This run uses the ASAP7 PDK with modified .lib files. The gates' delay, capacitance and power values were changed, so the results differ from those of the original ASAP7. The other PDK files (.lef, .gds, wire RC) are unchanged.

--- src/rtl/lfu_pkg.sv ---
// Shared constants and helpers for the LFU replacement controller family.
package lfu_pkg;

  localparam int LFU_NUM_ENT_DEF = 4;
  localparam int LFU_CNT_W_DEF   = 4;
  localparam int LFU_FF_DLY_DEF  = 1;

  // Counter value after reset, and the value a freshly loaded entry starts at.
  localparam int LFU_CNT_RST  = 0;
  localparam int LFU_CNT_LOAD = 1;

  // Saturation point of a CNT_W-bit use counter.
  function automatic int LFU_CNT_MAX(input int cnt_w);
    return (1 << cnt_w) - 1;
  endfunction

endpackage

--- src/rtl/lfu_argmin.sv ---
// Combinational arg-min over NUM_ENT packed counters. Binary compare tree,
// padded to a power of two; padding leaves are invalid and never win.
// Ties go to the left (lower-index) subtree.
module lfu_argmin #(
  parameter int NUM_ENT = 4,
  parameter int CNT_W   = 4,
  parameter int IDX_W   = $clog2(NUM_ENT)
) (
  input  logic [NUM_ENT*CNT_W-1:0] cnt_flat,
  output logic [IDX_W-1:0]         min_idx
);

  localparam int LVLS = $clog2(NUM_ENT);
  localparam int P    = 1 << LVLS;

  // Heap-ordered tree: node i has children 2i and 2i+1, leaves at P..2P-1.
  logic [CNT_W-1:0] n_val [1:2*P-1];
  logic [IDX_W-1:0] n_idx [1:2*P-1];
  logic [2*P-1:2]   n_vld;

  for (genvar j = 0; j < P; j++) begin : g_leaf
    if (j < NUM_ENT) begin : g_real
      assign n_val[P+j] = cnt_flat[j*CNT_W +: CNT_W];
      assign n_vld[P+j] = 1'b1;
    end else begin : g_pad
      assign n_val[P+j] = '0;
      assign n_vld[P+j] = 1'b0;
    end
    assign n_idx[P+j] = IDX_W'(j);
  end

  for (genvar i = 1; i < P; i++) begin : g_node
    logic take_r;
    // Right child wins only when strictly smaller, keeping the lowest index on ties.
    assign take_r   = n_vld[2*i+1] && (!n_vld[2*i] || (n_val[2*i+1] < n_val[2*i]));
    assign n_val[i] = take_r ? n_val[2*i+1] : n_val[2*i];
    assign n_idx[i] = take_r ? n_idx[2*i+1] : n_idx[2*i];
    if (i > 1) begin : g_vld
      assign n_vld[i] = n_vld[2*i] | n_vld[2*i+1];
    end
  end

  assign min_idx = n_idx[1];

endmodule

--- src/rtl/lfu_repl_ctrl.sv ---
// LFU replacement controller: per-entry saturating use counters with
// halving on saturation, victim = least-used entry, reloaded on replacement.
module lfu_repl_ctrl
  import lfu_pkg::*;
#(
  parameter int NUM_ENT = LFU_NUM_ENT_DEF,
  parameter int CNT_W   = LFU_CNT_W_DEF,
  parameter int IDX_W   = $clog2(NUM_ENT),
  parameter int FF_DLY  = LFU_FF_DLY_DEF
) (
  input  logic             clk,
  input  logic             rst_n,
  input  logic             ref_vld,
  input  logic [IDX_W-1:0] ref_idx,
  input  logic             new_buf_req,
  output logic             repl_vld,
  output logic [IDX_W-1:0] buf_num_replc,
  output logic             age_pulse
);

  localparam logic [CNT_W-1:0] CNT_MAX     = CNT_W'(LFU_CNT_MAX(CNT_W));
  localparam logic [CNT_W-1:0] CNT_AGE_REF = (CNT_MAX >> 1) + CNT_W'(1);
  localparam logic [CNT_W-1:0] CNT_RST     = CNT_W'(LFU_CNT_RST);
  localparam logic [CNT_W-1:0] CNT_LOAD    = CNT_W'(LFU_CNT_LOAD);

  // FF_DLY is accepted for drop-in compatibility with delay-annotated
  // siblings; this RTL carries no delays. Reject nonsensical overrides early.
  if (FF_DLY < 0 || IDX_W != $clog2(NUM_ENT) || NUM_ENT < 2 || NUM_ENT > 32) begin : g_bad_param
    $error("lfu_repl_ctrl: illegal parameter combination");
  end

  logic [CNT_W-1:0]         cnt_q [NUM_ENT];
  logic [CNT_W-1:0]         cnt_d [NUM_ENT];
  logic [NUM_ENT*CNT_W-1:0] cnt_flat;
  logic [IDX_W-1:0]         victim;
  logic                     age_hit;

  // Pack the registered counts for the arg-min tree.
  always_comb begin
    cnt_flat = '0;
    for (int i = 0; i < NUM_ENT; i++) begin
      cnt_flat[i*CNT_W +: CNT_W] = cnt_q[i];
    end
  end

  lfu_argmin #(
    .NUM_ENT (NUM_ENT),
    .CNT_W   (CNT_W),
    .IDX_W   (IDX_W)
  ) u_argmin (
    .cnt_flat (cnt_flat),
    .min_idx  (victim)
  );

  // Aging fires when a valid reference hits a saturated counter; out-of-range
  // indices never match any entry, so they are ignored here and below.
  always_comb begin
    age_hit = 1'b0;
    for (int i = 0; i < NUM_ENT; i++) begin
      if (ref_vld && (ref_idx == IDX_W'(i)) && (cnt_q[i] == CNT_MAX)) begin
        age_hit = 1'b1;
      end
    end
  end

  // Next counts: halve on aging, then apply the reference, then let the
  // replacement reload override whatever happened to the victim.
  always_comb begin
    for (int i = 0; i < NUM_ENT; i++) begin
      cnt_d[i] = cnt_q[i];
      if (age_hit) begin
        cnt_d[i] = cnt_q[i] >> 1;
      end
      if (ref_vld && (ref_idx == IDX_W'(i))) begin
        cnt_d[i] = age_hit ? CNT_AGE_REF : cnt_q[i] + CNT_W'(1);
      end
      if (new_buf_req && (victim == IDX_W'(i))) begin
        cnt_d[i] = CNT_LOAD;
      end
    end
  end

  // Counter array.
  always_ff @(posedge clk or negedge rst_n) begin
    if (!rst_n) begin
      for (int i = 0; i < NUM_ENT; i++) begin
        cnt_q[i] <= CNT_RST;
      end
    end else begin
      for (int i = 0; i < NUM_ENT; i++) begin
        cnt_q[i] <= cnt_d[i];
      end
    end
  end

  // Output registers: victim pulse with held index, and the aging strobe.
  always_ff @(posedge clk or negedge rst_n) begin
    if (!rst_n) begin
      repl_vld      <= 1'b0;
      buf_num_replc <= '0;
      age_pulse     <= 1'b0;
    end else begin
      repl_vld  <= new_buf_req;
      age_pulse <= age_hit;
      if (new_buf_req) begin
        buf_num_replc <= victim;
      end
    end
  end

endmodule

--- config.mk ---
export PLATFORM = asap7
export DESIGN_NAME = lfu_repl_ctrl
export DESIGN_NICKNAME = d
export VERILOG_FILES = /design/src/rtl/lfu_pkg.sv /design/src/rtl/lfu_argmin.sv /design/src/rtl/lfu_repl_ctrl.sv
export SDC_FILE = /design/constraint.sdc
export NUM_CORES = 1
export LEC_CHECK = 0
export ABC_AREA = 1
export ABC_CLOCK_PERIOD_IN_PS = 340
export BUFFER_PORTS_ARGS = -buffer_cell BUFx2_ASAP7_75t_R
export CELL_PAD_IN_SITES_DETAIL_PLACEMENT = 1
export CELL_PAD_IN_SITES_GLOBAL_PLACEMENT = 1
export CORE_ASPECT_RATIO = 1.4
export CORE_MARGIN = 1
export CORE_UTILIZATION = 30
export CORNER = TC
export DETAILED_ROUTE_END_ITERATION = 6
export PLACE_DENSITY = 0.56
export SYNTH_ARGS = -nofsm -noshare
export SYNTH_HDL_FRONTEND = slang
export SYNTH_HIERARCHICAL = 1
export SYNTH_MINIMUM_KEEP_SIZE = 0
export SYNTH_SLANG_ARGS = --single-unit
export TC_NLDM_LIB_FILES = /design/modified/asap7sc7p5t_AO_RVT_TT_nldm_211120.lib /design/modified/asap7sc7p5t_INVBUF_RVT_TT_nldm_220122.lib /design/modified/asap7sc7p5t_OA_RVT_TT_nldm_211120.lib /design/modified/asap7sc7p5t_SIMPLE_RVT_TT_nldm_211120.lib /design/modified/asap7sc7p5t_SEQ_RVT_TT_nldm_220123.lib
--- constraint.sdc ---
# times in ps, capacitances in fF
create_clock -name clk -period 340 [get_ports clk]
set_input_delay 0 -clock clk [delete_from_list [all_inputs] [get_ports clk]]
set_output_delay 0 -clock clk [all_outputs]
set_load 1 [all_outputs]
--- asap7_excerpts/config.mk ---
# Excerpt of asap7/config.mk
# A value set with ?= is a default, which the design's own settings replace.
export DONT_USE_CELLS          = *x1p*_ASAP7* *xp*_ASAP7*
export DONT_USE_CELLS          += SDF* ICG*
export IO_PLACER_H             ?= M4
export IO_PLACER_V             ?= M5
export MIN_ROUTING_LAYER       ?= M2
export MIN_CLK_ROUTING_LAYER   ?= M4
export MAX_ROUTING_LAYER       ?= M7
--- asap7_excerpts/tech.lef ---
# Excerpt of asap7/lef/asap7_tech_1x_201209.lef
LAYER M2
  TYPE ROUTING ;
  DIRECTION HORIZONTAL ;
  WIDTH 0.018 ;
  PITCH 0.045 0.036 ;
END M2
LAYER M3
  TYPE ROUTING ;
  DIRECTION VERTICAL ;
  PITCH 0.036 ;
  WIDTH 0.018 ;
END M3
LAYER M4
  TYPE ROUTING ;
  DIRECTION HORIZONTAL ;
  PITCH 0.048 ;
  WIDTH 0.024 ;
END M4
LAYER M5
  TYPE ROUTING ;
  DIRECTION VERTICAL ;
  PITCH 0.048 ;
  WIDTH 0.024 ;
END M5
LAYER M6
  TYPE ROUTING ;
  DIRECTION HORIZONTAL ;
  PITCH 0.064 ;
  WIDTH 0.032 ;
END M6
LAYER M7
  TYPE ROUTING ;
  DIRECTION VERTICAL ;
  PITCH 0.064 ;
  WIDTH 0.032 ;
  TYPE ROUTING ;
  DIRECTION VERTICAL ;
END M7
# Excerpt of asap7/lef/asap7sc7p5t_28_R_1x_220121a.lef
SITE asap7sc7p5t
  CLASS CORE ;
  SIZE 0.054 BY 0.270 ;
END asap7sc7p5t
--- asap7_excerpts/setRC.tcl ---
# Excerpt of asap7/setRC.tcl
# kohm/um and fF/um, for estimates until the routed wires are extracted.
set_layer_rc -layer M2 -resistance 4.62311E-02 -capacitance 1.84542E-01
set_layer_rc -layer M3 -resistance 3.63251E-02 -capacitance 1.53955E-01
set_layer_rc -layer M4 -resistance 2.03083E-02 -capacitance 1.89434E-01
set_layer_rc -layer M5 -resistance 1.93005E-02 -capacitance 1.71593E-01
set_layer_rc -layer M6 -resistance 1.18619E-02 -capacitance 1.76146E-01
set_layer_rc -layer M7 -resistance 1.25311E-02 -capacitance 1.47030E-01
set_wire_rc -signal -resistance 3.23151E-02 -capacitance 1.73323E-01
set_wire_rc -clock -resistance 5.13971E-02 -capacitance 1.44549E-01
--- asap7_excerpts/modified/cells.lib ---
/* modified .lib (not the original values) */
/* Excerpt of the modified library that the flow read. Cells: for some kinds of gate, the type with
   the most instances after synthesis of the first run. Some cells of the worst setup path after
   synthesis of the first run are included. Delay tables are given for some arcs of that path, cut
   to the rows and columns near its slews and loads. Of an arc's conditions, only those that set its
   delay on the path are kept. The other tables are samples, cut to their first index points. Units
   and nominal conditions, the same in each file, are given once. Other cells, attributes and tables
   are omitted. */
/* /design/modified/asap7sc7p5t_AO_RVT_TT_nldm_211120.lib (modified) */
library (asap7sc7p5t_AO_RVT_TT_nldm_211120) {
  delay_model : table_lookup;
  capacitive_load_unit (1,ff);
  leakage_power_unit : "1pW";
  time_unit : "1ps";
  voltage_unit : "1V";
  input_threshold_pct_fall : 50;
  input_threshold_pct_rise : 50;
  nom_voltage : 0.7;
  output_threshold_pct_fall : 50;
  output_threshold_pct_rise : 50;
  slew_lower_threshold_pct_fall : 10;
  slew_lower_threshold_pct_rise : 10;
  slew_upper_threshold_pct_fall : 90;
  slew_upper_threshold_pct_rise : 90;
  lu_table_template (delay_template_7x7_x1) {
    variable_1 : input_net_transition;
    variable_2 : total_output_net_capacitance;
  }
  cell (AO21x1_ASAP7_75t_R) {
    area : 0.08748;
    leakage_power () {
      value : 173.506;
    }
    pin (Y) {
      direction : output;
      function : "(A1 * A2) + (B)";
      max_capacitance : 46.08;
      timing () {
        related_pin : "A1";
        timing_sense : positive_unate;
        timing_type : combinational;
        cell_rise (delay_template_7x7_x1) {
          index_1 ("5, 10");
          index_2 ("0.72, 1.44");
          values ( \
            "15.4822, 18.521", \
            "16.511, 19.5483" \
          );
        }
      }
    }
    pin (A1) {
      direction : input;
      capacitance : 0.578266;
    }
    pin (A2) {
      direction : input;
      capacitance : 0.592821;
    }
    pin (B) {
      direction : input;
      capacitance : 0.593566;
    }
  }
}
/* /design/modified/asap7sc7p5t_INVBUF_RVT_TT_nldm_220122.lib (modified) */
library (asap7sc7p5t_INVBUF_RVT_TT_nldm_211120) {
  lu_table_template (delay_template_7x7_x1) {
    variable_1 : input_net_transition;
    variable_2 : total_output_net_capacitance;
  }
  cell (BUFx6f_ASAP7_75t_R) {
    area : 0.1458;
    leakage_power () {
      value : 601.63;
    }
    pin (Y) {
      direction : output;
      function : "A";
      max_capacitance : 184.32;
      timing () {
        related_pin : "A";
        timing_sense : positive_unate;
        timing_type : combinational;
        cell_rise (delay_template_7x7_x1) {
          index_1 ("5, 10, 20");
          index_2 ("2.88, 5.76");
          values ( \
            "9.84156, 11.464", \
            "11.0013, 12.6204", \
            "13.2161, 14.8286" \
          );
        }
      }
    }
    pin (A) {
      direction : input;
      capacitance : 1.0465;
    }
  }
  cell (INVx1_ASAP7_75t_R) {
    area : 0.04374;
    leakage_power () {
      value : 79.2961;
    }
    pin (Y) {
      direction : output;
      function : "!A";
      max_capacitance : 46.08;
    }
    pin (A) {
      direction : input;
      capacitance : 0.663323;
    }
  }
  cell (INVx3_ASAP7_75t_R) {
    area : 0.0729;
    pin (Y) {
      direction : output;
      function : "!A";
      max_capacitance : 92.16;
      timing () {
        related_pin : "A";
        timing_sense : negative_unate;
        timing_type : combinational;
        cell_rise (delay_template_7x7_x1) {
          index_1 ("10, 20");
          index_2 ("1.44, 2.88, 5.76, 11.52");
          values ( \
            "4.18443, 5.41088, 7.5977, 11.9508", \
            "5.55547, 7.18952, 9.74181, 14.0706" \
          );
        }
      }
    }
    pin (A) {
      direction : input;
      capacitance : 1.89054;
    }
  }
}
/* /design/modified/asap7sc7p5t_OA_RVT_TT_nldm_211120.lib (modified) */
library (asap7sc7p5t_OA_RVT_TT_nldm_211120) {
  lu_table_template (delay_template_7x7_x1) {
    variable_1 : input_net_transition;
    variable_2 : total_output_net_capacitance;
  }
  power_lut_template (power_template_7x7_x1) {
    variable_1 : input_transition_time;
    variable_2 : total_output_net_capacitance;
  }
  cell (OAI21x1_ASAP7_75t_R) {
    area : 0.11664;
    leakage_power () {
      value : 298.381;
    }
    pin (Y) {
      direction : output;
      function : "(!A1 * !A2) + (!B)";
      max_capacitance : 46.08;
      timing () {
        related_pin : "A2";
        timing_sense : negative_unate;
        timing_type : combinational;
        cell_fall (delay_template_7x7_x1) {
          index_1 ("10, 20");
          index_2 ("0.72, 1.44, 2.88");
          values ( \
            "5.21572, 6.417, 8.78319", \
            "6.33789, 7.69392, 10.1759" \
          );
        }
      }
      internal_power () {
        related_pin : "B";
        when : "(!A1 * A2)";
        rise_power (power_template_7x7_x1) {
          index_1 ("5, 10");
          index_2 ("0.72, 1.44");
          values ( \
            "0.275413, 0.278371", \
            "0.267391, 0.272748" \
          );
        }
      }
    }
    pin (A1) {
      direction : input;
      capacitance : 1.19027;
    }
    pin (A2) {
      direction : input;
      capacitance : 1.01917;
    }
    pin (B) {
      direction : input;
      capacitance : 1.33824;
    }
  }
}
/* /design/modified/asap7sc7p5t_SIMPLE_RVT_TT_nldm_211120.lib (modified) */
library (asap7sc7p5t_SIMPLE_RVT_TT_nldm_211120) {
  lu_table_template (delay_template_7x7_x1) {
    variable_1 : input_net_transition;
    variable_2 : total_output_net_capacitance;
  }
  power_lut_template (power_template_7x7_x1) {
    variable_1 : input_transition_time;
    variable_2 : total_output_net_capacitance;
  }
  cell (AND2x2_ASAP7_75t_R) {
    area : 0.08748;
    leakage_power () {
      value : 193.224;
    }
    pin (Y) {
      direction : output;
      function : "(A * B)";
      max_capacitance : 92.16;
      timing () {
        related_pin : "A";
        timing_sense : positive_unate;
        timing_type : combinational;
        cell_rise (delay_template_7x7_x1) {
          index_1 ("5, 10");
          index_2 ("1.44, 2.88");
          values ( \
            "19.4254, 23.0074", \
            "20.6363, 24.2075" \
          );
        }
      }
    }
    pin (A) {
      direction : input;
      capacitance : 0.396327;
    }
    pin (B) {
      direction : input;
      capacitance : 0.431584;
    }
  }
  cell (NAND2x1_ASAP7_75t_R) {
    area : 0.08748;
    leakage_power () {
      value : 134.116;
    }
    pin (Y) {
      direction : output;
      function : "(!A) + (!B)";
      max_capacitance : 46.08;
      internal_power () {
        related_pin : "B";
        rise_power (power_template_7x7_x1) {
          index_1 ("5, 10");
          index_2 ("0.72, 1.44");
          values ( \
            "0.153177, 0.15927", \
            "0.147151, 0.151925" \
          );
        }
      }
    }
    pin (A) {
      direction : input;
      capacitance : 0.910968;
    }
    pin (B) {
      direction : input;
      capacitance : 0.911105;
    }
  }
  cell (NAND2x2_ASAP7_75t_R) {
    area : 0.1458;
    pin (Y) {
      direction : output;
      function : "(!A) + (!B)";
      max_capacitance : 92.16;
      timing () {
        related_pin : "B";
        timing_sense : negative_unate;
        timing_type : combinational;
        cell_fall (delay_template_7x7_x1) {
          index_1 ("10, 20");
          index_2 ("1.44, 2.88");
          values ( \
            "5.05089, 6.38621", \
            "6.32369, 8.09751" \
          );
        }
      }
    }
    pin (A) {
      direction : input;
      capacitance : 1.76829;
    }
    pin (B) {
      direction : input;
      capacitance : 1.87636;
    }
  }
  cell (NOR2x1_ASAP7_75t_R) {
    area : 0.08748;
    leakage_power () {
      value : 114.067;
    }
    pin (Y) {
      direction : output;
      function : "(!A * !B)";
      max_capacitance : 46.08;
      timing () {
        related_pin : "A";
        timing_sense : negative_unate;
        timing_type : combinational;
        cell_rise (delay_template_7x7_x1) {
          index_1 ("5, 10");
          index_2 ("0.72, 1.44, 2.88");
          values ( \
            "7.40693, 9.64603, 14.0571", \
            "8.60691, 10.8637, 15.2977" \
          );
        }
      }
    }
    pin (A) {
      direction : input;
      capacitance : 1.12152;
    }
    pin (B) {
      direction : input;
      capacitance : 1.13924;
    }
  }
  cell (OR3x1_ASAP7_75t_R) {
    area : 0.08748;
    leakage_power () {
      value : 260.796;
    }
    pin (Y) {
      direction : output;
      function : "(A) + (B) + (C)";
      max_capacitance : 46.08;
      timing () {
        related_pin : "C";
        timing_sense : positive_unate;
        timing_type : combinational;
        cell_fall (delay_template_7x7_x1) {
          index_1 ("5, 10");
          index_2 ("0.72, 1.44, 2.88");
          values ( \
            "17.3356, 19.5521, 23.2359", \
            "18.0259, 20.2559, 23.945" \
          );
        }
      }
    }
    pin (A) {
      direction : input;
      capacitance : 0.502783;
    }
    pin (B) {
      direction : input;
      capacitance : 0.470103;
    }
    pin (C) {
      direction : input;
      capacitance : 0.470346;
    }
  }
  cell (TIEHIx1_ASAP7_75t_R) {
    area : 0.04374;
    leakage_power () {
      value : 1.61337;
    }
    pin (H) {
      direction : output;
      function : "1";
    }
  }
  cell (XOR2x1_ASAP7_75t_R) {
    area : 0.17496;
    pin (Y) {
      direction : output;
      function : "(A * !B) + (!A * B)";
      max_capacitance : 46.08;
      timing () {
        related_pin : "A";
        timing_sense : positive_unate;
        timing_type : combinational;
        when : "!B";
        cell_fall (delay_template_7x7_x1) {
          index_1 ("5, 10");
          index_2 ("1.44, 2.88");
          values ( \
            "16.6068, 18.8403", \
            "17.4581, 19.7016" \
          );
        }
      }
    }
    pin (A) {
      direction : input;
      capacitance : 1.35191;
    }
    pin (B) {
      direction : input;
      capacitance : 1.3551;
    }
  }
  cell (XOR2x2_ASAP7_75t_R) {
    area : 0.16038;
    leakage_power () {
      value : 311.084;
    }
    pin (Y) {
      direction : output;
      function : "(A * !B) + (!A * B)";
      max_capacitance : 92.16;
    }
    pin (A) {
      direction : input;
      capacitance : 0.819545;
    }
    pin (B) {
      direction : input;
      capacitance : 0.865108;
    }
  }
}
/* /design/modified/asap7sc7p5t_SEQ_RVT_TT_nldm_220123.lib (modified) */
library (asap7sc7p5t_SEQ_RVT_TT_nldm_220123) {
  lu_table_template (delay_template_7x7) {
    variable_1 : input_net_transition;
    variable_2 : total_output_net_capacitance;
  }
  power_lut_template (passive_power_template_7x1) {
    variable_1 : input_transition_time;
  }
  cell (DFFASRHQNx1_ASAP7_75t_R) {
    area : 0.37908;
    leakage_power () {
      value : 562.682;
    }
    pin (QN) {
      direction : output;
      function : "IQN";
      max_capacitance : 46.08;
      timing () {
        related_pin : "CLK";
        timing_sense : non_unate;
        timing_type : rising_edge;
        cell_fall (delay_template_7x7) {
          index_1 ("5, 10");
          index_2 ("1.44, 2.88, 5.76");
          values ( \
            "33.1358, 38.3132, 45.9678", \
            "34.119, 39.2989, 46.9535" \
          );
        }
      }
    }
    pin (CLK) {
      direction : input;
      capacitance : 0.435125;
      internal_power () {
        when : "(!D * !RESETN * !SETN * !QN)";
        rise_power (passive_power_template_7x1) {
          index_1 ("5, 10");
          values ( \
            "0.20026, 0.198081" \
          );
        }
      }
    }
    pin (D) {
      direction : input;
      capacitance : 0.527978;
    }
    pin (RESETN) {
      direction : input;
      capacitance : 0.695403;
    }
    pin (SETN) {
      direction : input;
      capacitance : 1.01468;
    }
    ff (IQN,IQNN) {
      clear : "!SETN";
      clocked_on : "CLK";
      next_state : "!D";
      preset : "!RESETN";
    }
  }
}
# results with the modified .lib
# After elaboration in Yosys (flattened, before gate mapping)
# Index checks and enable logic that the tools add are counted.
word_totals:
  regBits: 20
op_classes:
  n_addsub: 4
  n_lt_le_gt_ge: 3
  n_eq_ne: 10
  n_mux: 25
  n_reduce_logical: 18
op_table:
  columns: ["op", "n"]
  rows:
  - ["two-way mux 4 bit", 18]
  - ["adder 4 x 1 -> 4 bit, second input constant", 4]
  - ["equality test 4 bit, second input constant", 4]
  - ["logical AND 1 bit", 12]
  - ["less-than comparator 4 bit", 3]
  - ["nonzero test 3 bit", 4]
  - ["equality test 2 bit, second input constant", 4]
  - ["two-way mux 1 bit", 6]
  - ["equality test 2 x 1 -> 1 bit, second input constant", 2]
  - ["logical NOT 2 bit", 2]
  - ["two-way mux 2 bit", 1]

# Depth between registers and ports, before layout
# Gate-level depths: netlist of the first run.
logic_depth:
  word_depth: 10
  ltp_mapped: 24
  ltp_nobuf: 23

# By module
# Netlist of the first run, hierarchy kept.
by_module_without_submodules:
  columns: ["mod", "instances", "cells_each", "area_per_inst_um2"]
  rows:
  - ["lfu_repl_ctrl", 1, 171, 23.036]
  - ["lfu_argmin", 1, 89, 8.384]

# Worst setup path before layout of the first run
# Ideal clock, no wire load.
synth_timing:
  path_type: "register -> register"
  from: "reg cnt_q, in the netlist cnt_flat[15]"
  to: "reg cnt_q, in the netlist cnt_flat[0]"
  setup_time_ps: 10.7
  arrival_time_ps: 240.6
  required_ps: 329.3
  slack_ps: 88.8
  stages_incl_launch_ff: 18
  n_path_buf: 0
  synth_period_minus_slack_ps: 251.2
  cell_sequence: "DFFASRHQNx1 -> INVx1 -> XOR2x1 -> OAI21x1 -> INVx3 -> OAI21x1 -> NAND2x1 -> NAND2x2 -> XOR2x1 -> NAND2x1 -> OAI21x1 -> NAND2x1 -> NAND2x2 -> OR3x1 -> NAND2x1 -> OA22x2 -> OAI21x1 -> OAI21x1"
synth_between:
  elab_chain_len: 7
synth_lines:
  columns: ["item", "line_no", "rtl"]
  rows:
  - ["from (decl)", "lfu_repl_ctrl.sv:32", "logic [CNT_W-1:0] cnt_q [NUM_ENT];"]
  - ["from (signal, indexed assignment)", "lfu_repl_ctrl.sv:91", "cnt_q[i] <= cnt_d[i];"]
  - ["less-than comparator 4 bit", "lfu_argmin.sv:35", "assign take_r = n_vld[2*i+1] && (!n_vld[2*i] || (n_val[2*i+1] < n_val[2*i]));"]
  - ["two-way mux 4 bit", "lfu_argmin.sv:36", "assign n_val[i] = take_r ? n_val[2*i+1] : n_val[2*i];"]
  - ["less-than comparator 4 bit", "lfu_argmin.sv:35", null]
  - ["two-way mux 2 bit *", "lfu_argmin.sv:37", "assign n_idx[i] = take_r ? n_idx[2*i+1] : n_idx[2*i];"]
  - ["named net victim[0]", "lfu_repl_ctrl.sv:35", "logic [IDX_W-1:0] victim;"]
  - ["logical NOT 2 bit *", "lfu_repl_ctrl.sv:77", "if (new_buf_req && (victim == IDX_W'(i))) begin"]
  - ["logical AND 1 bit *", "lfu_repl_ctrl.sv:77", null]
  - ["nonzero test 3 bit (no line) or two-way mux 4 bit (tied branches)", null, null]
# The timed path passes the listed nets; every way through them passes the cells marked *.
# A chain may end at the register's enable or synchronous reset.

# Worst setup path in the final report of the first run
layout_timing:
  from: "reg cnt_q, in the netlist cnt_flat[15]"
  to: "reg cnt_q, in the netlist cnt_flat[8]"
layout_between:
  elab_chain_len: 7
layout_lines:
  columns: ["item", "line_no"]
  rows:
  - ["less-than comparator 4 bit", "lfu_argmin.sv:35"]
  - ["two-way mux 4 bit *", "lfu_argmin.sv:36"]
  - ["less-than comparator 4 bit *", "lfu_argmin.sv:35"]
  - ["two-way mux 2 bit *", "lfu_argmin.sv:37"]
  - ["named net victim[1]", "lfu_repl_ctrl.sv:35"]
  - ["equality test 2 bit *", "lfu_repl_ctrl.sv:77"]
  - ["logical AND 1 bit *", "lfu_repl_ctrl.sv:77"]
  - ["nonzero test 3 bit (no line) or two-way mux 4 bit (tied branches)", null]
# Marks and branches as above.

# Cells and area after synthesis of the first run, for the excerpt's cell types
synth_cells_by_type:
  columns: ["cell", "n", "area_um2"]
  rows:
  - ["INVx1", 65, 2.843]
  - ["NAND2x1", 47, 4.112]
  - ["OAI21x1", 41, 4.782]
  - ["DFFASRHQNx1", 20, 7.582]
  - ["NAND2x2", 8, 1.166]
  - ["XOR2x2", 7, 1.123]
  - ["NOR2x1", 5, 0.437]
  - ["OR3x1", 4, 0.350]
  - ["XOR2x1", 3, 0.525]
  - ["BUFx6f", 3, 0.437]
  - ["AO21x1", 3, 0.262]
  - ["INVx3", 2, 0.146]
  - ["AND2x2", 1, 0.087]
  - ["TIEHIx1", 1, 0.044]
  - ["types not in the excerpt (11)", 50, 7.523]
  - ["all cells", 260, 31.420]

# Worst setup path after synthesis of the first run, arc by arc
# Ideal clock, no wire load.
synth_launch:
  path_type: "register -> register"
  launch_clock_arrival_ps: 0.0
synth_arcs:
  columns: ["cell", "arc", "edges", "input_slew_ps", "output_load_fF", "cell_delay_ps"]
  rows:
  - ["DFFASRHQNx1", "CLK -> QN", "rise -> fall", 0.0, 3.76, 39.7]
  - ["INVx1", "A -> Y", "fall -> rise", 24.9, 6.71, 21.7]
  - ["XOR2x1", "B -> Y", "rise -> rise", 35.3, 1.02, 17.9]
  - ["OAI21x1", "A2 -> Y", "rise -> fall", 12.7, 1.89, 7.5]
  - ["INVx3", "A -> Y", "fall -> rise", 10.3, 4.67, 6.8]
  - ["OAI21x1", "B -> Y", "rise -> fall", 9.2, 3.40, 9.9]
  - ["NAND2x1", "B -> Y", "fall -> rise", 15.1, 1.88, 10.2]
  - ["NAND2x2", "B -> Y", "rise -> fall", 14.2, 2.51, 6.7]
  - ["XOR2x1", "A -> Y", "fall -> fall", 7.9, 1.99, 18.0]
  - ["NAND2x1", "A -> Y", "fall -> rise", 12.2, 1.02, 8.6]
  - ["OAI21x1", "A2 -> Y", "rise -> fall", 10.1, 1.57, 6.6]
  - ["NAND2x1", "B -> Y", "fall -> rise", 9.7, 1.77, 8.8]
  - ["NAND2x2", "A -> Y", "rise -> fall", 13.6, 1.82, 6.1]
  - ["OR3x1", "C -> Y", "fall -> fall", 7.3, 1.82, 20.9]
  - ["NAND2x1", "B -> Y", "fall -> rise", 12.0, 7.07, 22.3]
  - ["OA22x2", "A1 -> Y", "rise -> rise", 41.9, 1.34, 18.7]
  - ["OAI21x1", "B -> Y", "rise -> fall", 7.1, 1.34, 6.1]
  - ["OAI21x1", "B -> Y", "fall -> rise", 10.1, 0.53, 4.1]
synth_path_end:
  arrival_time_ps: 240.6
  required_ps: 329.3
  slack_ps: 88.8

# results with the modified .lib
==> flow_summary.rst, run 1 <==
.. list-table::
   :header-rows: 1

   * - Metric
     - Value
   * - Final setup violation count
     - 0
   * - Outcome
     - complete, no violations
   * - Type of the worst min-delay path
     - in -> async
   * - Iteration-0 DRC Markers
     - 31
   * - Highest net fanout along the worst path
     - 7
   * - Commonest cells after routing, fill and taps aside
     - INVx1, NAND2x1, OAI21x1
   * - Category of the most critical setup path
     - reg -> reg
   * - Weighted congestion at the end of routability-driven global placement
     - 0.518
   * - Depth of the CTS H-tree
     - 1
   * - Pin count of the biggest net entering global routing
     - 21
   * - Hold WS
     - 5.03 ps
   * - Netlist cell types
     - 25
   * - Kind of start point of the critical path
     - flop
   * - Kind of capture point of the worst setup path
     - flop
   * - Data required time at the worst endpoint
     - 365 ps
   * - Slew margin rel.
     - 80.1%
   * - Number of remaining DRC errors
     - 0
   * - Crit path time final
     - 273 ps
   * - Initial core utilization
     - 30.8%
   * - Total standard cell area after synthesis
     - 31.4 um2
   * - Largest area contributor in the synthesized netlist
     - DFFASRHQNx1
   * - Vias after detailed routing
     - 2024
   * - Start point of the critical path
     - cnt_flat[15]$_DFFE_PN0P_
   * - Main area contributors after synthesis
     - DFFASRHQNx1, OAI21x1, NAND2x1
   * - Count of warnings emitted by yosys
     - 33
   * - Fraction of final layout cells with drive strength greater than 1
     - 19.2%
   * - Relative area change from synthesis to final layout
     - 12.4%
   * - Drt total wl
     - 561 um
   * - Final max-slew violation count
     - 0
   * - Clock root cell
     - BUFx4
   * - Clock latency at the later pin of the worst-skew pair
     - 35 ps
   * - Average detailed-routed wire length per instance
     - 1.48 um
   * - Total Die Area
     - 150 um2
   * - Boundary pin count
     - 10
   * - Gates resized, CTS repair
     - 0
   * - Per-cell via count in the routed design
     - 5.34
   * - Utilization after layout
     - 34.6%
   * - Gr ovfl total
     - 0
   * - Clock-pin slew on the worst setup and hold paths
     - 17 ps
   * - Clock tree from TritonCTS
     - done
   * - Arrival @ worst endpoint
     - 298 ps
   * - Leading register cell type out of synthesis
     - DFFASRHQNx1
   * - Std-Cell Core Area
     - 102 um2
   * - Antenna viol nets, final
     - 0
   * - Number of sinks on the clock net
     - 20
   * - Clock tree buffer depth
     - 2
   * - Global-route wire length before repair
     - 945 um
   * - Yosys top cell area share
     - 24.1%
   * - Floorplan die width
     - 10.6 um
   * - Post-Route Skew
     - 2.06 ps
   * - Global Route Usage Sum
     - 5.01%
   * - Peak Freq
     - 3670 MHz
   * - Number of buffers added by the clock tree synthesis step
     - 3
   * - Antenna diode count
     - 0
   * - Post-CTS repair timing setup buffer count
     - 0
   * - Die boundary height
     - 14.1 um
   * - RSZ-0062 raised after global routing
     - false
   * - Setup TNS after final layout
     - 0 ps
   * - Critical R2R Launch
     - cnt_flat[15]$_DFFE_PN0P_
   * - Final net count
     - 298
   * - Share of async-settable or async-resettable flops after synthesis
     - 100%
   * - Share of synthesized area occupied by flip-flops and latches
     - 24.1%
   * - Detailed Routing Iterations Pass 1
     - 2
   * - CTS hold repair buffers
     - 6
   * - Final hold violations
     - 0
   * - Post-Synthesis Cells
     - 260
   * - Input/output buffers
     - 9
   * - Final Cycle Share
     - 80.2%
   * - Number of placement rows
     - 44
   * - Transition time at the pin with the least slew margin
     - 63.8 ps
   * - Maximum capacitance violations
     - 0
   * - Post-detailed-placement half-perimeter wirelength
     - 461 um
   * - Syn avg cell area
     - 0.121 um2
   * - Commonest non-fill, non-tap cell in the layout
     - INVx1
   * - #FFs+latches synth
     - 20
   * - Number of global-route vias before repair
     - 2052
cell usage after synthesis, types with 2 or more instances:
cell and n:
NAND3x2 2, XNOR2x2 4, OAI21x1 41, DFFASRHQNx1 20, BUFx6f 3, OR3x1 4, NAND2x2 8, OR2x2 2
BUFx3 3, AO21x1 3, NAND2x1 47, NOR2x2 4, XOR2x2 7, OAI22x1 9, INVx2 3, INVx1 65
OA22x2 4, INVx3 2, NAND3x1 14, NOR2x1 5, XNOR2x1 4, XOR2x1 3
kinds of logic after synthesis:
| group | Yosys count | share of synthesized area (%) |
|---|---|---|
| buffers and inverters | 77 | 13.1 |
| AO/OA/AOI/OAI | 57 | 22.1 |
| XOR/XNOR | 18 | 9.51 |
| other | 1 | 0.139 |
| flip-flops | 20 | 24.1 |
| AND/OR/NAND/NOR | 87 | 31.0 |
worst max-delay path, stage by stage (launching register included):
cell and delay (ps):
DFFASRHQNx1 44, INVx1 24, XOR2x1 19, OAI21x1 8, INVx3 7, OAI21x1 11
NAND2x1 11, NAND2x2 7, XOR2x1 18, NAND2x1 9, OAI21x1 7, INVx1 11
INVx1 7, OR3x1 21, NAND2x1 24, OA22x2 20, OAI21x1 6, OAI21x1 5
worst paths after layout:
path,to,slack (ps),depth (start not counted)
setup / recovery,cnt_flat[8]$_DFFE_PN0P_,67,17
hold / removal,cnt_flat[0]$_DFFE_PN0P_,5,4
setup reg to reg,cnt_flat[8]$_DFFE_PN0P_,67,17
hold reg to reg,cnt_flat[13]$_DFFE_PN0P_,36,1
max in group asynchronous,cnt_flat[11]$_DFFE_PN0P_,319,4
min in group clk,repl_vld$_DFF_PN0_,5,4
sequential cells by signal, indices dropped and copies added, names as in the netlist:
name and cells:
buf_num_replc 2, age_pulse 1, repl_vld 1, cnt_flat 16
metal layers:
metal	wire, um	global-route usage (%)
M3	330	12.2
M4	13	0.739
M2	205	9.55
M7	0	0
M5	12	1.19
M6	0	0
through the flow:
step / setup slack (ps) / std cells / cell area (um2)
after global placement: 69.8 / 369 / 34.5
final: 67.5 / 379 / 35.3
after CTS: 67.8 / 379 / 35.3
after detailed placement: 69.4 / 369 / 34.5
after floorplan: 88.8 / 279 / 32.3
after global routing: 53.3 / 379 / 35.3
cell type report:
class	instances	area, um2
Inverter	70	3.16
Multi-Input combinational cell	162	19.7
Tap cell	88	2.57
Sequential cell	20	7.58
Clock inverter	1	0.0729
Fill cell	635	66.7
Tie cell	20	0.875
Clock buffer	3	0.306
Timing Repair Buffer	15	1.09
Power of run 1 is left out: the tool's default activity adds up to more than one toggle a clock period on the data nets, which glitch-free logic cannot reach.
==> inputs of run 2 (changes only) <==
Settings changed: ABC_CLOCK_PERIOD_IN_PS 340 to 220, PLACE_DENSITY 0.56 to 0.58.
Clock period 340 ps to 220 ps, I/O delays scaled along.
# results with the modified .lib
==> run 2 against run 1 <==
- the run now ends with negative setup slack unresolved
- critical endpoint is now cnt_flat[10]$_DFFE_PN0P_
- non-clock buffer count increased by 64
- maximum frequency is 19% higher
- cell count increased by 17%
- largest cell class unchanged
- highest routed layer unchanged
- via count increased by 8.3%
- register-to-register slack worse by 76 ps
- final area increased by 19%
==> flow_summary.rst, run 2 (same netlist as run 1, synthesis figures left out) <==
.. list-table::
   :header-rows: 1

   * - Metric
     - Value
   * - Gr ovfl total
     - 0
   * - Kind of cell with the highest combined delay on the critical path
     - simple AND/OR/NAND/NOR gates
   * - Clock-pin slew on the worst setup and hold paths
     - 18 ps
   * - Iteration-0 DRC Markers
     - 23
   * - Depth of the CTS H-tree
     - 1
   * - Number of buffers added by the clock tree synthesis step
     - 3
   * - Highest net fanout along the worst path
     - 5
   * - Final hold violations
     - 0
   * - Kind of capture point of the worst setup path
     - flop
   * - Type of the worst min-delay path
     - in -> reg
   * - Slew margin rel.
     - 79.6%
   * - Detailed Routing Iterations Pass 1
     - 2
   * - Drt total wl
     - 612 um
   * - Min setup slack post-route
     - -8.84 ps
   * - Kind of start point of the critical path
     - flop
   * - Most repeated library cell on the critical path
     - OAI21x1
   * - Maximum capacitance violations
     - 0
   * - Clock tree from TritonCTS
     - done
   * - Arrival @ worst endpoint
     - 261 ps
   * - Max FFs per register
     - 16
   * - Final setup violation count
     - 16
   * - Clock latency at the later pin of the worst-skew pair
     - 36 ps
   * - Highest-delay cell along the critical path
     - DFFASRHQNx1
   * - Post-Route Skew
     - 2.15 ps
   * - Clock root cell
     - BUFx4
   * - Final max-slew violation count
     - 0
   * - Final Cycle Share
     - 104%
   * - Cell total after placement
     - 425
   * - Number of placement rows
     - 44
   * - M3 WL post-DR
     - 388 um
   * - Vias after detailed routing
     - 2191
   * - Clock tree buffer depth
     - 2
   * - Category of the most critical setup path
     - reg -> reg
   * - Initial core utilization
     - 30.8%
   * - Average detailed-routed wire length per instance
     - 1.38 um
   * - Peak Freq
     - 4370 MHz
   * - Die boundary height
     - 14.1 um
   * - Global Route Usage Sum
     - 5.41%
   * - Fraction of final layout cells with drive strength greater than 1
     - 39.7%
   * - Post-detailed-placement half-perimeter wirelength
     - 514 um
   * - Relative area change from synthesis to final layout
     - 34.2%
   * - Weighted congestion at the end of routability-driven global placement
     - 0.555
   * - Setup TNS after final layout
     - -110 ps
   * - Sequential cell area in the final layout
     - 7.58 um2
   * - Antenna viol nets, final
     - 0
   * - Global-route wire length before repair
     - 1030 um
   * - Routed length on M4
     - 8 um
   * - Violated checks
     - negative setup slack
   * - Number of global-route vias before repair
     - 2352
   * - Final cell count without fillers
     - 443
   * - Data required time at the worst endpoint
     - 252 ps
   * - Outcome
     - complete, but fails checks
   * - Antenna diode count
     - 0
   * - Commonest non-fill, non-tap cell in the layout
     - BUFx3
   * - Floorplan die width
     - 10.6 um
   * - Input/output buffers
     - 9
   * - RSZ-0062 raised after global routing
     - true
   * - Commonest cells after routing, fill and taps aside
     - BUFx3, INVx1, OAI21x1
   * - Area of the multi-input gates
     - 20.5 um2
   * - Std-Cell Core Area
     - 102 um2
   * - Worst Path Buf+Inv
     - 3
   * - Per-cell via count in the routed design
     - 4.95
   * - Number of remaining DRC errors
     - 0
   * - Post-route M2 wirelength
     - 203 um
   * - Number of sinks on the clock net
     - 20
   * - Total Die Area
     - 150 um2
   * - Transition time at the pin with the least slew margin
     - 65.2 ps
   * - Pin count of the biggest net entering global routing
     - 21
   * - Final net count
     - 362
   * - Number of inserted filler cells in the final layout
     - 685
   * - Critical-path cell list
     - INVx2 > XOR2x1 > OAI21x1 > INVx3 > OAI21x1 > NAND2x2 > NAND2x2 > XOR2x1 > NAND2x1 > OAI21x1 > NAND2x1 > NAND2x2 > OR3x1 > NAND2x1 > BUFx3 > OAI22x1 > OAI21x1 > OAI21x1
   * - Delay of the slowest cell on the worst path
     - 38 ps
   * - Crit path time final
     - 229 ps
   * - Boundary pin count
     - 10
==> run 2: worst min-delay path, stage by stage <==
cell,delay (ps)
BUFx2,10
NAND2x2,4
INVx1,5
NAND2x2,5
NAND2x2,10
OAI22x1,6
OAI21x1,3
OAI21x1,3
==> run 2: area by class of cell <==
type / instances / share of cell area (%)
sequential: 20 / 18.0
timing repair buffer: 79 / 16.5
tie: 20 / 2.07
inverter: 70 / 7.85
clock buffer: 3 / 0.726
clock inverter: 1 / 0.173
multi-input combinational: 162 / 48.7
tap: 88 / 6.08
==> run 2: path summary, 6_finish.rpt <==
path                                     startpoint                  endpoint  slack, ps  depth (start not counted)
setup / recovery            cnt_flat[3]$_DFFE_PN0P_  cnt_flat[10]$_DFFE_PN0P_         -9                         18
hold / removal                           ref_idx[1]  cnt_flat[13]$_DFFE_PN0P_          4                          8
setup reg to reg            cnt_flat[3]$_DFFE_PN0P_  cnt_flat[10]$_DFFE_PN0P_         -9                         18
hold reg to reg            cnt_flat[14]$_DFFE_PN0P_  cnt_flat[14]$_DFFE_PN0P_         42                          2
max in group asynchronous                     rst_n   cnt_flat[9]$_DFFE_PN0P_        201                          4
min in group asynchronous                     rst_n   cnt_flat[1]$_DFFE_PN0P_          4                          4
==> run 2: timing repair <==
item / 4_1_cts / 5_1_grt
hold buffers: 7 / 0
resized for setup: 15 / 1
pin swaps: 9 / 8
hold endpoints to repair: 25 / 0
setup buffers: 5 / 2
setup endpoints to repair: 16 / 16
==> run 2: per-layer routing <==
metal | vias up | global-route usage [%] | share of wire (%)
M1 | 946 | - | -
M2 | 1216 | 9.41 | 33
M3 | 18 | 14.3 | 63
M4 | 11 | 0.712 | 1.3
M5 | 0 | 0.972 | 1.8
M6 | 0 | 0 | 0
M7 | - | 0 | 0
==> run 2: metrics by stage <==
stage          hold WS, ps  util, %  setup WS, ps  cell area, um2
2_1_floorplan        -12.1        -         -14.8            32.6
3_3_place_gp          8.70     39.1         -15.2            39.8
3_5_place_dp          8.90     39.1         -16.2            39.8
4_1_cts               2.93     41.2         -11.4            42.0
5_1_grt               4.10     41.4         -22.9            42.2
6_report              3.95     41.4         -8.84            42.2
Power of run 2 is left out for the same reason.
==> inputs of run 3 (changes only) <==
Settings changed: HOLD_SLACK_MARGIN set to 6.0, REMOVE_ABC_BUFFERS set to 1.
# results with the modified .lib
==> run 3 against run 2 <==
- the run still ends with negative setup slack unresolved
- highest routed layer unchanged
- critical path depth rose by 1
- wire length grew 2.8%
- count of clock-buffer cells in the layout rose by 1
- critical endpoint is now cnt_flat[4]$_DFFE_PN0P_
- clock skew is 0.20 ps lower
- non-clock buffer count is 6 higher
==> flow_summary.rst, run 3 (same netlist as run 1, synthesis figures left out) <==
.. list-table::
   :header-rows: 1

   * - Metric
     - Value
   * - Outcome
     - complete, but fails checks
   * - Violated checks
     - negative setup slack
   * - Iteration-0 DRC Markers
     - 14
   * - Weighted congestion at the end of routability-driven global placement
     - 0.521
   * - Input/output buffers
     - 9
   * - Depth of the CTS H-tree
     - 1
   * - Type of the worst min-delay path
     - in -> reg
   * - Global-route wire length before repair
     - 1060 um
   * - Category of the most critical setup path
     - reg -> reg
   * - Final max-slew violation count
     - 0
   * - Per-cell via count in the routed design
     - 4.95
   * - Relative area change from synthesis to final layout
     - 36.2%
   * - Utilization after layout
     - 42.0%
   * - Final Cycle Share
     - 105%
   * - Hold WS
     - 7.38 ps
   * - Final net count
     - 368
   * - Floorplan die width
     - 10.6 um
   * - Number of inserted filler cells in the final layout
     - 693
   * - Number of buffers added by the clock tree synthesis step
     - 3
   * - Post-detailed-placement half-perimeter wirelength
     - 518 um
   * - Clock tree buffer depth
     - 2
   * - Kind of start point of the critical path
     - flop
   * - Total Die Area
     - 150 um2
   * - Clock root cell
     - BUFx4
   * - Maximum capacitance violations
     - 0
   * - Peak Freq
     - 4320 MHz
   * - Die boundary height
     - 14.1 um
   * - Area of the multi-input gates
     - 20.5 um2
   * - Highest net fanout along the worst path
     - 7
   * - Detailed Routing Iterations Pass 1
     - 2
   * - Commonest cells after routing, fill and taps aside
     - BUFx3, INVx1, NAND2x1, OAI21x1
   * - Average detailed-routed wire length per instance
     - 1.40 um
   * - Final setup violation count
     - 16
   * - Initial core utilization
     - 30.8%
   * - Drt total wl
     - 629 um
   * - Std-Cell Core Area
     - 102 um2
   * - Vias after detailed routing
     - 2224
   * - Design area
     - 42.8 um2
   * - Min setup slack post-route
     - -11.7 ps
   * - Arrival @ worst endpoint
     - 256 ps
   * - Number of sinks on the clock net
     - 20
   * - Kind of capture point of the worst setup path
     - flop
   * - Max FFs per register
     - 16
   * - Number of remaining DRC errors
     - 0
   * - Pin count of the biggest net entering global routing
     - 21
   * - Cell area reported after detailed placement
     - 39.6 um2
   * - Clock-pin slew on the worst setup and hold paths
     - 16 ps
   * - Number of placement rows
     - 44
   * - Sequential cell area in the final layout
     - 7.58 um2
   * - Final hold violations
     - 0
   * - Clock latency at the later pin of the worst-skew pair
     - 35 ps
   * - Crit path time final
     - 232 ps
   * - Global Route Usage Sum
     - 5.63%
   * - Data required time at the worst endpoint
     - 244 ps
   * - Fraction of final layout cells with drive strength greater than 1
     - 40.4%
   * - Commonest non-fill, non-tap cell in the layout
     - BUFx3
   * - Antenna viol nets, final
     - 0
   * - Clock tree from TritonCTS
     - done
   * - Dpl ws
     - -24.0 ps
   * - Post-Route Skew
     - 1.95 ps
   * - RSZ-0062 raised after global routing
     - true
   * - Transition time at the pin with the least slew margin
     - 64.4 ps
   * - Number of global-route vias before repair
     - 2312
   * - Antenna diode count
     - 0
   * - Gr ovfl total
     - 0
   * - Slew margin rel.
     - 79.9%
   * - Boundary pin count
     - 10
-- run 3: changes by cell type in the layout (fill, tap and decap cells not counted) --
cell / change
NAND2x1: +2
INVx3: -1
BUFx2: +4
NAND2x2: -2
BUFx6f: +2
BUFx3: +1
NAND3x1: -1
NAND3x2: +1
-- run 3: layer usage --
layer  up-vias  wire (um)  global-route usage (%)
M1         956          -                       -
M2        1232        233                    10.8
M3          27        372                    13.5
M4           9          8                   0.547
M5           0         15                    1.89
M6           0          0                       0
M7           -          0                       0
-- run 3: what timing repair did --
| action | in CTS | in global routing |
|---|---|---|
| setup buffers | 5 | 3 |
| hold buffers | 10 | 1 |
| gates resized for setup | 23 | 0 |
| endpoints found under the setup margin | 16 | 16 |
| hold endpoints to repair | 27 | 2 |
| pin swaps | 21 | 10 |
-- run 3: metrics by stage --
stage | instances | setup TNS [ps]
floorplan | 272 | -465
global placement | 426 | -252
detailed placement | 426 | -307
CTS | 445 | -174
global route | 449 | -346
finish | 449 | -157
-- run 3: area by class of cell --
cell class	count	share of cell area [%]
Tap cell	88	6.00
Tie cell	20	2.04
Timing Repair Buffer	85	17.5
Multi-Input combinational cell	162	48.0
Clock buffer	4	0.988
Sequential cell	20	17.7
Inverter	70	7.73
-- run 3: final timing paths --
kind | to | depth (start not counted) | slack (ps) | startpoint
worst max-delay path | cnt_flat[4]$_DFFE_PN0P_ | 19 | -12 | cnt_flat[9]$_DFFE_PN0P_
worst min-delay path | cnt_flat[4]$_DFFE_PN0P_ | 6 | 7 | ref_idx[1]
worst max register to register | cnt_flat[4]$_DFFE_PN0P_ | 19 | -12 | cnt_flat[9]$_DFFE_PN0P_
worst min register to register | cnt_flat[14]$_DFFE_PN0P_ | 2 | 42 | cnt_flat[14]$_DFFE_PN0P_
max in group asynchronous | cnt_flat[10]$_DFFE_PN0P_ | 5 | 188 | rst_n
min in group asynchronous | cnt_flat[3]$_DFFE_PN0P_ | 5 | 14 | rst_n
-- run 3: critical path: stages, from the launching register on --
cell         delay [ps]
DFFASRHQNx1          37
INVx2                 9
OR2x2                13
OAI21x1               7
BUFx6f               11
NAND2x2               8
NAND3x1               9
NAND2x2               9
XOR2x1               18
NAND2x1               7
OAI21x1              10
NAND2x1               8
NAND2x2               8
NAND2x1               7
INVx2                 7
NAND2x2               8
NAND2x2              13
OA22x2               15
OAI21x1               6
OAI21x1               4
Power of run 3 is left out for the same reason.
